<file path="config.mk">
export PLATFORM = ihp-sg13g2
export DESIGN_NAME = phase_frame_builder
export DESIGN_NICKNAME = d
export VERILOG_FILES = /design/src/rtl/phase_frame_builder.sv
export SDC_FILE = /design/constraint.sdc
export NUM_CORES = 1
export LEC_CHECK = 0
export BUFFER_PORTS_ARGS = -buffer_cell sg13g2_buf_2
export CAP_MARGIN = 10
export CORE_MARGIN = 25
export CORE_UTILIZATION = 52
export DETAILED_ROUTE_END_ITERATION = 7
export PLACE_DENSITY = 0.79
export SETUP_SLACK_MARGIN = 0.5
export SYNTH_ARGS = -nofsm -noshare
export SYNTH_HDL_FRONTEND = slang
export SYNTH_SLANG_ARGS = --single-unit
</file>
<file path="constraint.sdc">
create_clock -name clock -period 1.5 [get_ports clock]
set_clock_uncertainty 0.1 [all_clocks]
set_input_delay 0.225 -clock clock [delete_from_list [all_inputs] [get_ports clock]]
set_output_delay 0.225 -clock clock [all_outputs]
set_load 0.03 [all_outputs]
</file>
<file path="src/rtl/phase_frame_builder.sv">
// Collects time-multiplexed per-hydrophone phase words into rate-limited 6-channel frames.
// Optional build macro PHASE_DIFF_EN: output each channel as a wrapped difference against REF_CH.
module phase_frame_builder #(
  parameter int REF_CH  = 0,
  parameter int HOLDOFF = 16,
  parameter int TIMEOUT = 256,
  parameter int DATA_W  = 16
) (
  input  logic                     clock,
  input  logic                     reset,
  input  logic                     in_valid,
  input  logic [2:0]               in_chan,
  input  logic signed [DATA_W-1:0] in_phase,
  output logic                     out_enable,
  output logic signed [DATA_W-1:0] out_sampl_1,
  output logic signed [DATA_W-1:0] out_sampl_2,
  output logic signed [DATA_W-1:0] out_sampl_3,
  output logic signed [DATA_W-1:0] out_sampl_4,
  output logic signed [DATA_W-1:0] out_sampl_5,
  output logic signed [DATA_W-1:0] out_sampl_6,
  output logic [15:0]              frame_cnt,
  output logic [7:0]               drop_cnt,
  output logic [2:0]               err_flags
);

  localparam int NCH   = 6;
  localparam int TMR_W = $clog2(TIMEOUT + 1);
  localparam int HO_W  = $clog2(HOLDOFF + 1);

  if (HOLDOFF < 14 || REF_CH < 0 || REF_CH > NCH - 1 || TIMEOUT < 2) begin : g_bad_param
    $error("phase_frame_builder: illegal parameter value");
  end

  typedef enum logic {COLLECT_IDLE, COLLECT_ACTIVE} state_t;

  function automatic logic [7:0] sat_inc(input logic [7:0] x);
    return (&x) ? x : x + 8'd1;
  endfunction

`ifdef PHASE_DIFF_EN
  // Natural two's-complement wrap is exactly the phase wrap into [-pi,pi).
  function automatic logic signed [DATA_W-1:0] phase_diff(input logic signed [DATA_W-1:0] a,
                                                          input logic signed [DATA_W-1:0] b);
    return a - b;
  endfunction
`endif

  state_t                   state, state_nxt;
  logic signed [DATA_W-1:0] slot_p0 [NCH];
  logic [NCH-1:0]           mask_p0;
  logic [TMR_W-1:0]         timer_p0;
  logic signed [DATA_W-1:0] frame_c [NCH];
  logic signed [DATA_W-1:0] built_c [NCH];
  logic signed [DATA_W-1:0] pend_p1 [NCH];
  logic                     vld_p1;
  logic signed [DATA_W-1:0] out_p2 [NCH];
  logic                     vld_p2;
  logic [HO_W-1:0]          holdoff;
  logic [NCH-1:0]           chan_bit, mask_upd;
  logic                     accept, illegal, dup, complete, tmo, issue, overrun;

  always_comb begin
    state_nxt = state;
    illegal   = in_valid && (in_chan > 3'd5);
    accept    = in_valid && (in_chan <= 3'd5);
    chan_bit  = accept ? (NCH'(1) << in_chan) : '0;
    mask_upd  = mask_p0 | chan_bit;
    dup       = accept && (|(mask_p0 & chan_bit));
    complete  = accept && (mask_upd == 6'h3F);
    tmo       = (state == COLLECT_ACTIVE) && (timer_p0 == TMR_W'(TIMEOUT - 1)) && !complete;
    case (state)
      COLLECT_IDLE:   if (accept && !complete) state_nxt = COLLECT_ACTIVE;
      COLLECT_ACTIVE: if (complete || tmo)     state_nxt = COLLECT_IDLE;
      default:        state_nxt = COLLECT_IDLE;
    endcase
  end

  always_ff @(posedge clock) begin
    if (reset) state <= COLLECT_IDLE;
    else       state <= state_nxt;
  end

  // ---- p0: collection buffer, mask and frame timer
  always_ff @(posedge clock) begin
    if (accept) slot_p0[in_chan] <= in_phase;
  end

  always_ff @(posedge clock) begin
    if (reset) begin
      mask_p0  <= '0;
      timer_p0 <= '0;
    end else begin
      mask_p0  <= (complete || tmo) ? '0 : mask_upd;
      timer_p0 <= (state == COLLECT_IDLE) ? '0 : timer_p0 + TMR_W'(1);
    end
  end

  // The completing sample is merged in so the frame can be copied on its own edge.
  always_comb begin
    for (int k = 0; k < NCH; k++) begin
      frame_c[k] = (accept && in_chan == 3'(k)) ? in_phase : slot_p0[k];
    end
    for (int k = 0; k < NCH; k++) begin
`ifdef PHASE_DIFF_EN
      built_c[k] = phase_diff(frame_c[k], frame_c[REF_CH]);
`else
      built_c[k] = frame_c[k];
`endif
    end
  end

  // ---- p1: pending frame waiting for holdoff to expire
  assign issue   = vld_p1 && (holdoff == '0);
  assign overrun = complete && vld_p1 && !issue;

  always_ff @(posedge clock) begin
    if (complete) pend_p1 <= built_c;
  end

  always_ff @(posedge clock) begin
    if (reset)         vld_p1 <= 1'b0;
    else if (complete) vld_p1 <= 1'b1;
    else if (issue)    vld_p1 <= 1'b0;
  end

  // ---- p2: issued frame and strobe to the accumulator
  always_ff @(posedge clock) begin
    if (reset) begin
      for (int k = 0; k < NCH; k++) out_p2[k] <= '0;
      vld_p2    <= 1'b0;
      frame_cnt <= '0;
      holdoff   <= '0;
    end else begin
      vld_p2 <= issue;
      if (issue) begin
        out_p2    <= pend_p1;
        frame_cnt <= frame_cnt + 16'd1;
        holdoff   <= HO_W'(HOLDOFF - 1);
      end else if (holdoff != '0) begin
        holdoff <= holdoff - HO_W'(1);
      end
    end
  end

  always_ff @(posedge clock) begin
    if (reset) begin
      drop_cnt  <= '0;
      err_flags <= '0;
    end else begin
      if (tmo || overrun) drop_cnt <= sat_inc(drop_cnt);
      err_flags <= err_flags | {overrun, dup, illegal};
    end
  end

  assign out_enable  = vld_p2;
  assign out_sampl_1 = out_p2[0];
  assign out_sampl_2 = out_p2[1];
  assign out_sampl_3 = out_p2[2];
  assign out_sampl_4 = out_p2[3];
  assign out_sampl_5 = out_p2[4];
  assign out_sampl_6 = out_p2[5];

endmodule

</file>
==> results of run 1 <==
## power groups by stage
stage | clock (mW) | combinational (mW) | sequential (mW)
global placement | 0 | 0.736 | 13.1
floorplan | 0 | 0.621 | 13.1
global route | 8.16 | 0.997 | 13.1
CTS | 7.81 | 0.795 | 13.0
finish | 7.84 | 0.900 | 13.0
detailed placement | 0 | 0.754 | 13.1
## worst max-delay path, delay by kind of cell (launching register included)
kind | cells | cell delay, ps
AOI/OAI and AO/OA | 1 | 120
buffers and inverters | 5 | 450
DFF | 1 | 190
and+or+nand+nor | 3 | 410
## metrics by stage
| step | instances | utilization, % | TNS, ps | total power [mW] |
|---|---|---|---|---|
| after floorplan | 1455 | - | 0 | 13.7 |
| after global placement | 1631 | 63.0 | -104 | 13.8 |
| after detailed placement | 1631 | 63.0 | -739 | 13.9 |
| after CTS | 1734 | 73.3 | 0 | 21.6 |
| after global routing | 1771 | 78.9 | -50.4 | 22.2 |
| final | 1771 | 78.9 | 0 | 21.8 |
## flip-flops by register name (all words and copies together) (netlist names), 9 cells and up
signal,flops
out_sampl_3,16
timer_p0,9
out_sampl_4,16
pend_p1,96
slot_p0,96
out_sampl_1,16
out_sampl_6,16
frame_cnt,16
out_sampl_5,16
out_sampl_2,16
## worst max-delay path by stage
| stage | to | depth (start not counted) | start |
|---|---|---|---|
| floorplan | pend_p1[37] | 9 | in_chan[0] |
| global placement | pend_p1[51] | 9 | in_chan[1] |
| detailed placement | pend_p1[89] | 9 | in_chan[1] |
| CTS | frame_cnt[15] | 6 | frame_cnt[3] |
| global route | frame_cnt[13] | 7 | holdoff[3] |
| finish | out_sampl_6[11] | 9 | holdoff[2] |
## layout by cell type, fill, tap and decap left out, drive strengths merged
master	Yosys	routed
nor2	52	52
and4	2	2
or2	2	2
xnor2	10	10
nor2b	10	10
or3	2	2
nor4	2	2
o21ai	8	8
a221oi	3	3
a21oi	116	116
or4	1	1
nand2b	1	1
nand3	16	16
buf	88	403
xor2	13	13
a22oi	2	2
nand4	6	6
and3	5	5
and2	6	6
dfrbpq	338	338
nor3	12	12
tiehi	1	338
mux2	197	197
dlygate4sd3	0	1
a21o	2	2
nand2	210	210
inv	13	13
## routing by layer
layer,global-route usage (%),up-vias
Metal1,-,4994
Metal2,21.2,4644
Metal3,13.5,204
Metal4,0.189,2
Metal5,0,-
## final cells by class
class                   count  area share [%]
inverters                  13           0.190
multi-input cells         678            23.5
flip-flops and latches    338            44.9
repair buffers            346            18.4
tie cells                 338            6.58
clock buffers              58            6.53
## logic make-up after synthesis
| group | after synthesis | synth area share, % |
|---|---|---|
| other | 1 | 0.0288 |
| buffers and inverters | 101 | 3.70 |
| flip-flops | 338 | 65.7 |
| XOR/XNOR | 23 | 1.32 |
| multiplexers | 197 | 14.2 |
| AO/OA/AOI/OAI | 131 | 4.82 |
| AND/OR/NAND/NOR | 327 | 10.3 |
## timing repair
| item | 4_1_cts | 5_1_grt |
|---|---|---|
| gates resized for setup | 249 | 374 |
| hold endpoints to repair | 0 | 1 |
| pin swaps | 42 | 55 |
| setup buffers | 45 | 36 |
| setup endpoints to repair | 263 | 367 |
| hold buffers | 0 | 1 |
==> flow_summary_export.csv, run 1 <==
group,metric,value,unit
clocking,numCtsBuffers,52,
clocking,h-tree-depth,3,
placement,gp_congestion,0.510,
setup_path,rr_worst_depth,9,
power_and_ir_drop,p_comb_share,4.1,%
floorplan,fp-row-count,57,
job,maxCapViolCount,0,
layout,design_area,0.0373,mm²
sta,max_freq,700,MHz
grt,gr-total-overflow,0,
route,dr.max_layer_used,"Metal5",
min_path,hp-class,"in2reg",
grt,antenna_found_initial,0,
min_path,hp-start,"in_chan[1]",
logic_synthesis,yosys.area.top_type,"dfrbpq_1",
setup_path,r2r-end,"out_sampl_6[11]",
clocking,clk_pin_slew_worst_paths,30,ps
power_and_ir_drop,p_sw,3.30,mW
grt,grt_pass1_vias,10100,
clocking,cts_tree,"done",
sta,drv_fanout,0,
sta,timing.final.crit_share,95.2,%
outcome,status,"finished clean",
clocking,root_buffer,"buf_8",
route,wl_metal2,30400,µm
layout,multi_input_area,0.00876,mm²
floorplan,dieArea,0.0730,mm²
setup_path,worstPathCellList,"nor3_2 > buf_1 > buf_2 > and3_2 > buf_16 > buf_16 > buf_16 > nand2_2 > a21oi_1",
setup_path,reg2reg_setup_slack,70,ps
route,via_per_inst,5.56,
sta,min_period,1430,ps
placement,dpl_cell_area,0.0298,mm²
floorplan,well_tap_count,0,
min_path,holdPathStages,3,
route,wl_metal3,22100,µm
logic_synthesis,netlist_top_cells_count,"338 x dfrbpq_1, 210 x nand2_1, 197 x mux2_1",
power_and_ir_drop,swShare,15.1,%
setup_path,r2r-start,"holdoff[2]",
setup_path,cp_slowest_cell,"and3_2",
layout,syn2layout_area_growth,47.9,%
route,drc,0,
placement,pre_cts_ws,-41.8,ps
floorplan,chipWidth,270,µm
floorplan,die_height,270,µm
sta,finalSetupViolCount,0,
placement,hpwl,33400,µm
floorplan,core_area,0.0473,mm²
power_and_ir_drop,power_frac_seq,59.9,%
power_and_ir_drop,clkPwrFrac,36.0,%
clocking,clockBufferDepth,3,
power_and_ir_drop,p_leak,1050,nW
logic_synthesis,ys_ff_latch,338,
route,ant_nets,0,
layout,seq_area,0.0167,mm²
clocking,clock-sinks,338,
setup_path,setup.worst_path.start_class,"flop",
layout,layout-drive-gt1-share,36.6,%
floorplan,start_util,53.3,%
clocking,clock_latency,320,ps
layout,nets,1789,
logic_synthesis,netlist_instances,1118,
layout,diodes,0,
sta,final-hold-violation-count,0,
setup_path,arrival,1510,ps
placement,port_buffers,145,
logic_synthesis,synth_area,0.0252,mm²
logic_synthesis,avgSynthCellArea,22.5,µm²
grt,grt_max_degree,9,
power_and_ir_drop,peakVddDrop,7.82,mV
setup_path,crit_top_cell,"buf_16",
sta,finalWorstSetupSlack,71.7,ps
layout,nFillCells,1535,
setup_path,cp_slowest_stage_delay,220,ps
min_path,min_to,"err_flags[0]",
logic_synthesis,synthTopCellsByArea,"dfrbpq_1 66%, mux2_1 14%, nand2_1 6.0%",
route,route.metal4.wl,1240,µm
setup_path,critical_path_class,"reg2reg",
logic_synthesis,ys_types,34,
sta,worstMarginPinSlew,285,ps
setup_path,crit_required,1580,ps
logic_synthesis,synth.most_common_cell,"dfrbpq_1",
setup_path,cp_max_fo,6,
logic_synthesis,synth.yosys.seq_area_share,65.7,%
route,wire_per_inst,30.4,µm
floorplan,pin_count,146,
power_and_ir_drop,p_int,18.5,mW
route,wl,53800,µm
logic_synthesis,synth_warnings,1,
route,drt_first_pass_iters,4,
setup_path,endpoint_kind,"flop",
route,drt_iter0_drc,560,
sta,drv_slew,0,
logic_synthesis,synthFlopType,"dfrbpq_1",
sta,grt_setup_unrepaired,"yes",
logic_synthesis,synth_top_area_share,65.7,%
power_and_ir_drop,p_per_area,584,mW/mm²
sta,hold_slack,19.6,ps
sta,slew-limit-headroom,88.6,%
grt,grtUsageTotal,8.52,%
grt,grt_pass1_wl,72500,µm
route,vias,9844,
Note: power is estimated with default switching activity, not from simulation.
==> run 2, diff against run 1 <==
--- a/constraint.sdc
+++ b/constraint.sdc
@@ -3,3 +3,3 @@
 set_input_delay 0.225 -clock clock [delete_from_list [all_inputs] [get_ports clock]]
 set_output_delay 0.225 -clock clock [all_outputs]
-set_load 0.03 [all_outputs]
+set_load 0.05 [all_outputs]
==> run 2 against run 1 <==
  * Non-clock buffer count increased by 25
  * Flip-flop and latch count unchanged
  * Worst hold slack improved by 51 ps
  * Largest cell class unchanged
  * Highest routed layer unchanged
==> flow_summary_export.csv, run 2 (synthesized netlist as in run 1, its figures left out) <==
group,metric,value,unit
outcome,status,"finished clean",
layout,final_cell_mix,"338 x tiehi, 225 x dfrbpq_1, 197 x mux2_1, 167 x buf_8, 138 x nand2_2",
job,maxCapViolCount,0,
power_and_ir_drop,power_frac_seq,59.9,%
layout,seq_area,0.0168,mm²
sta,worstMarginPinSlew,255,ps
floorplan,core_area,0.0473,mm²
clocking,h-tree-depth,3,
sta,max_freq,701,MHz
power_and_ir_drop,power,21.8,mW
layout,design_area,0.0379,mm²
setup_path,rr_worst_depth,9,
grt,grtUsageTotal,9.27,%
sta,hold_slack,70.4,ps
sta,drv_slew,0,
route,drc,0,
setup_path,r2r-end,"pend_p1[81]",
layout,layout_commonest_cell,"tiehi",
layout,nFillCells,1435,
clocking,clock_latency,320,ps
clocking,clk_pin_slew_worst_paths,30,ps
route,drt_first_pass_iters,4,
setup_path,endpoint_kind,"flop",
layout,multi_input_area,0.00873,mm²
grt,grt_pass1_vias,10400,
route,wl_metal2,32400,µm
clocking,clockBufferDepth,3,
power_and_ir_drop,p_per_area,574,mW/mm²
clocking,numCtsBuffers,52,
route,ant_nets,0,
sta,grt_setup_unrepaired,"yes",
power_and_ir_drop,p_sw,3.29,mW
setup_path,setup.worst_path.start_class,"flop",
sta,drv_fanout,0,
placement,dp_cells,1631,
grt,grt_pass1_wl,78100,µm
sta,final-hold-violation-count,0,
grt,grt_max_degree,9,
setup_path,critical_path_class,"reg2reg",
clocking,cts_tree,"done",
power_and_ir_drop,clkPwrFrac,36.0,%
floorplan,fp-row-count,57,
route,route.metal4.wl,1560,µm
setup_path,cp_max_fo,7,
placement,gp_congestion,0.534,
layout,final_util,80.2,%
min_path,hp-class,"in2reg",
power_and_ir_drop,swShare,15.1,%
setup_path,arrival,1520,ps
floorplan,die_height,270,µm
sta,timing.final.crit_share,95.1,%
floorplan,dieArea,0.0730,mm²
grt,antenna_found_initial,0,
setup_path,startpoint,"mask_p0[5]",
setup_path,reg2reg_setup_slack,70,ps
layout,syn2layout_area_growth,50.5,%
power_and_ir_drop,p_leak,1030,nW
layout,diodes,0,
clocking,root_buffer,"buf_8",
power_and_ir_drop,p_comb_share,4.1,%
layout,reg_top3,"pend_p1: 96 flops, slot_p0: 96 flops",
floorplan,start_util,53.3,%
placement,hpwl,34300,µm
layout,layout.cells.non_filler,1796,
floorplan,chipWidth,270,µm
sta,slew-limit-headroom,89.8,%
setup_path,crit_required,1590,ps
floorplan,well_tap_count,0,
grt,gr-total-overflow,0,
sta,min_period,1430,ps
sta,finalSetupViolCount,0,
sta,tns,0,ps
clocking,clock-sinks,338,
layout,nets,1814,
power_and_ir_drop,p_int,18.5,mW
route,wire_per_inst,30.9,µm
placement,dpl_cell_area,0.0301,mm²
setup_path,r2r-start,"mask_p0[5]",
sta,finalWorstSetupSlack,74.1,ps
power_and_ir_drop,peakVddDrop,17.4,mV
clocking,cts_hold_buf,0,
floorplan,pin_count,146,
route,drt_iter0_drc,656,
setup_path,critical_path.endpoint,"pend_p1[81]",
layout,layout-drive-gt1-share,37.9,%
placement,pre_cts_ws,-35.0,ps
route,wl,55500,µm
placement,port_buffers,145,
route,via_per_inst,5.57,
route,vias,9996,
route,wl_metal3,21600,µm
## run 2: final cells by class
type / instances / area share (%)
Sequential cell: 338 / 44.2
Multi-Input combinational cell: 678 / 23.0
Timing Repair Buffer: 371 / 19.7
Tie cell: 338 / 6.47
Clock buffer: 58 / 6.42
Inverter: 13 / 0.187
## run 2: worst min path at each step
stage	start	end	slack (ps)	depth (start not counted)
after floorplan	state	state	170	2
after global placement	err_flags[0]	err_flags[0]	180	2
after detailed placement	err_flags[0]	err_flags[0]	180	2
after CTS	in_chan[2]	err_flags[0]	20	3
after global routing	in_chan[1]	err_flags[0]	30	3
final	in_chan[1]	err_flags[0]	70	3
## run 2: power groups by stage
| stage | registers [mW] | logic (mW) | clock network, mW |
|---|---|---|---|
| after floorplan | 13.1 | 0.622 | 0 |
| after global placement | 13.1 | 0.724 | 0 |
| after detailed placement | 13.1 | 0.743 | 0 |
| after CTS | 13.0 | 0.822 | 7.80 |
| after global routing | 13.1 | 0.980 | 8.20 |
| final | 13.1 | 0.889 | 7.84 |
## run 2: worst max-delay path: stages (launching register included)
cell and delay (ps):
dfrbpq_2 200, nor2b_2 120, a221oi_1 100, a21o_1 160
buf_1 90, nor2_2 70, buf_8 110, buf_16 90
buf_16 80, mux2_1 170
## run 2: layer usage
metal   vias up  track usage [%]  part of all wire (%)
Metal3      231             13.5                    39
Metal4        3            0.183                   2.8
Metal5        -                0                 0.022
Metal1     5060                -                     -
Metal2     4702             24.6                    58
## run 2: what timing repair did
action	CTS	global route
resized for setup	455	184
setup buffers	67	40
pin swaps	59	16
endpoints found under the setup margin	372	382
==> run 3, diff against run 2 <==
--- a/constraint.sdc
+++ b/constraint.sdc
@@ -3,3 +3,3 @@
 set_input_delay 0.225 -clock clock [delete_from_list [all_inputs] [get_ports clock]]
 set_output_delay 0.225 -clock clock [all_outputs]
-set_load 0.05 [all_outputs]
+set_load 0.01 [all_outputs]
==> run 3 against run 2 <==
  * Total power about the same
  * Critical path depth increased by 5
  * Worst hold slack worse by 22 ps
  * Via count fell by 3.4%
  * Critical endpoint is now holdoff[2]
  * Count of clock-buffer cells in the layout unchanged
  * Global-route usage is 0.70 points lower
  * Combinational power grew 4.5%
==> flow_summary_export.csv, run 3 (synthesized netlist as in run 1, its figures left out) <==
group,metric,value,unit
outcome,status,"finished clean",
min_path,holdPathStages,3,
setup_path,r2r-start,"holdoff[0]",
layout,nFillCells,1559,
clocking,clk_pin_slew_worst_paths,30,ps
power_and_ir_drop,power,21.8,mW
power_and_ir_drop,p_leak,1030,nW
power_and_ir_drop,p_comb_share,4.3,%
route,drc,0,
floorplan,pin_count,146,
power_and_ir_drop,power_frac_seq,59.9,%
floorplan,die_height,270,µm
sta,tns,0,ps
layout,syn2layout_area_growth,47.6,%
setup_path,path_buf_inv,11,
setup_path,cp_slowest_cell,"dfrbpq_2",
grt,antenna_found_initial,0,
floorplan,well_tap_count,0,
clocking,clock_latency,320,ps
floorplan,dieArea,0.0730,mm²
sta,drv_fanout,0,
sta,min_period,1470,ps
job,maxCapViolCount,0,
layout,nets,1812,
sta,finalSetupViolCount,0,
power_and_ir_drop,clkPwrFrac,35.8,%
route,wl,52300,µm
grt,grt_pass1_vias,10200,
grt,grt_max_degree,9,
floorplan,chipWidth,270,µm
min_path,min_to,"err_flags[0]",
sta,drv_slew,0,
placement,port_buffers,145,
sta,hold_slack,48.3,ps
layout,layout-drive-gt1-share,39.1,%
setup_path,worstPathCellList,"nor3_2 > buf_1 > buf_1 > buf_1 > buf_1 > buf_1 > buf_2 > buf_2 > buf_1 > buf_1 > buf_1 > buf_1 > o21ai_1 > a21oi_1",
layout,layout_commonest_cell,"tiehi",
grt,gr-total-overflow,0,
route,drt_iter0_drc,472,
min_path,hp-class,"in2reg",
route,drt_first_pass_iters,6,
setup_path,crit_required,1590,ps
placement,dpl_cell_area,0.0298,mm²
clocking,cts_tree,"done",
sta,grt_setup_unrepaired,"yes",
clocking,numCtsBuffers,52,
clocking,h-tree-depth,3,
floorplan,fp-row-count,57,
setup_path,endpoint_kind,"flop",
sta,slew-limit-headroom,89.6,%
grt,grt_pass1_wl,72800,µm
route,ant_nets,0,
power_and_ir_drop,p_per_area,585,mW/mm²
setup_path,critical_path_class,"reg2reg",
power_and_ir_drop,peakVddDrop,10.8,mV
clocking,root_buffer,"buf_8",
route,vias,9661,
floorplan,start_util,53.3,%
floorplan,core_area,0.0473,mm²
setup_path,arrival,1560,ps
layout,final_cell_mix,"338 x tiehi, 296 x dfrbpq_1, 197 x mux2_1, 184 x nand2_2, 149 x buf_2",
placement,gp_congestion,0.520,
setup_path,cp_max_fo,3,
clocking,clock-sinks,338,
layout,final_util,78.7,%
clocking,clockBufferDepth,3,
sta,timing.final.crit_share,97.7,%
layout,diodes,0,
power_and_ir_drop,p_sw,3.27,mW
setup_path,crit_top_cell,"buf_1",
grt,grtUsageTotal,8.57,%
sta,max_freq,682,MHz
setup_path,setup.worst_path.start_class,"flop",
layout,reg_top3,"pend_p1: 96 flops, slot_p0: 96 flops",
power_and_ir_drop,p_int,18.5,mW
setup_path,r2r-end,"holdoff[2]",
route,via_per_inst,5.39,
setup_path,cp_slowest_stage_delay,190,ps
min_path,hp-start,"in_valid",
layout,design_area,0.0372,mm²
setup_path,critPathTopFamily,"buffers and inverters",
sta,final-hold-violation-count,0,
placement,hpwl,33400,µm
setup_path,rr_worst_depth,14,
setup_path,reg2reg_setup_slack,30,ps
power_and_ir_drop,swShare,15.0,%
route,wire_per_inst,29.2,µm
sta,worstMarginPinSlew,262,ps
run 3: final cells by class:
| type | instances | area [µm²] | area share [%] |
|---|---|---|---|
| Multi-Input combinational cell | 678 | 9030 | 24.3 |
| Inverter | 13 | 70.8 | 0.190 |
| Sequential cell | 338 | 16600 | 44.7 |
| Clock buffer | 58 | 2430 | 6.54 |
| Tie cell | 338 | 2450 | 6.59 |
| Timing Repair Buffer | 369 | 6590 | 17.7 |
run 3: metrics by stage:
step / std cells / worst slack (ps)
global route: 1794 / -57.2
CTS: 1761 / 145
detailed placement: 1634 / -340
finish: 1794 / 34.1
global placement: 1633 / -104
floorplan: 1455 / 142
run 3: power groups by stage:
stage | Combinational (mW) | Sequential [mW] | Clock [mW]
floorplan | 0.621 | 13.1 | 0
global placement | 0.741 | 13.1 | 0
detailed placement | 0.758 | 13.1 | 0
CTS | 0.837 | 13.0 | 7.79
global route | 1.03 | 13.1 | 8.13
finish | 0.929 | 13.0 | 7.80
run 3: worst max path at each step:
stage | depth (start not counted) | to | startpoint | slack, ps
after detailed placement | 9 | pend_p1[83] | in_chan[1] | -340
final | 14 | holdoff[2] | holdoff[0] | 30
after floorplan | 9 | pend_p1[37] | in_chan[0] | 140
after CTS | 8 | pend_p1[84] | mask_p0[4] | 140
after global routing | 10 | frame_cnt[8] | holdoff[0] | -60
after global placement | 8 | pend_p1[64] | in_chan[1] | -100
run 3: worst register-to-register path, stage by stage, from the launching register on:
cell and delay, ps:
dfrbpq_2 190, nor3_2 120, buf_1 90, buf_1 60
buf_1 60, buf_1 70, buf_1 80, buf_2 80
buf_2 80, buf_1 70, buf_1 70, buf_1 70
buf_1 70, o21ai_1 50, a21oi_1 80
run 3: per-layer routing:
layer | global-route usage, % | wire length [µm] | share of wire, %
Metal2 | 22.1 | 30700 | 59
Metal3 | 13.1 | 20700 | 40
Metal4 | 0.0767 | 896 | 1.7
Metal5 | 0 | 0 | 0
run 3: timing repair:
action	4_1_cts	5_1_grt
hold endpoints to repair	2	0
setup buffers	67	33
endpoints found under the setup margin	283	280
hold buffers	2	0
gates resized for setup	308	226
pin swaps	70	96
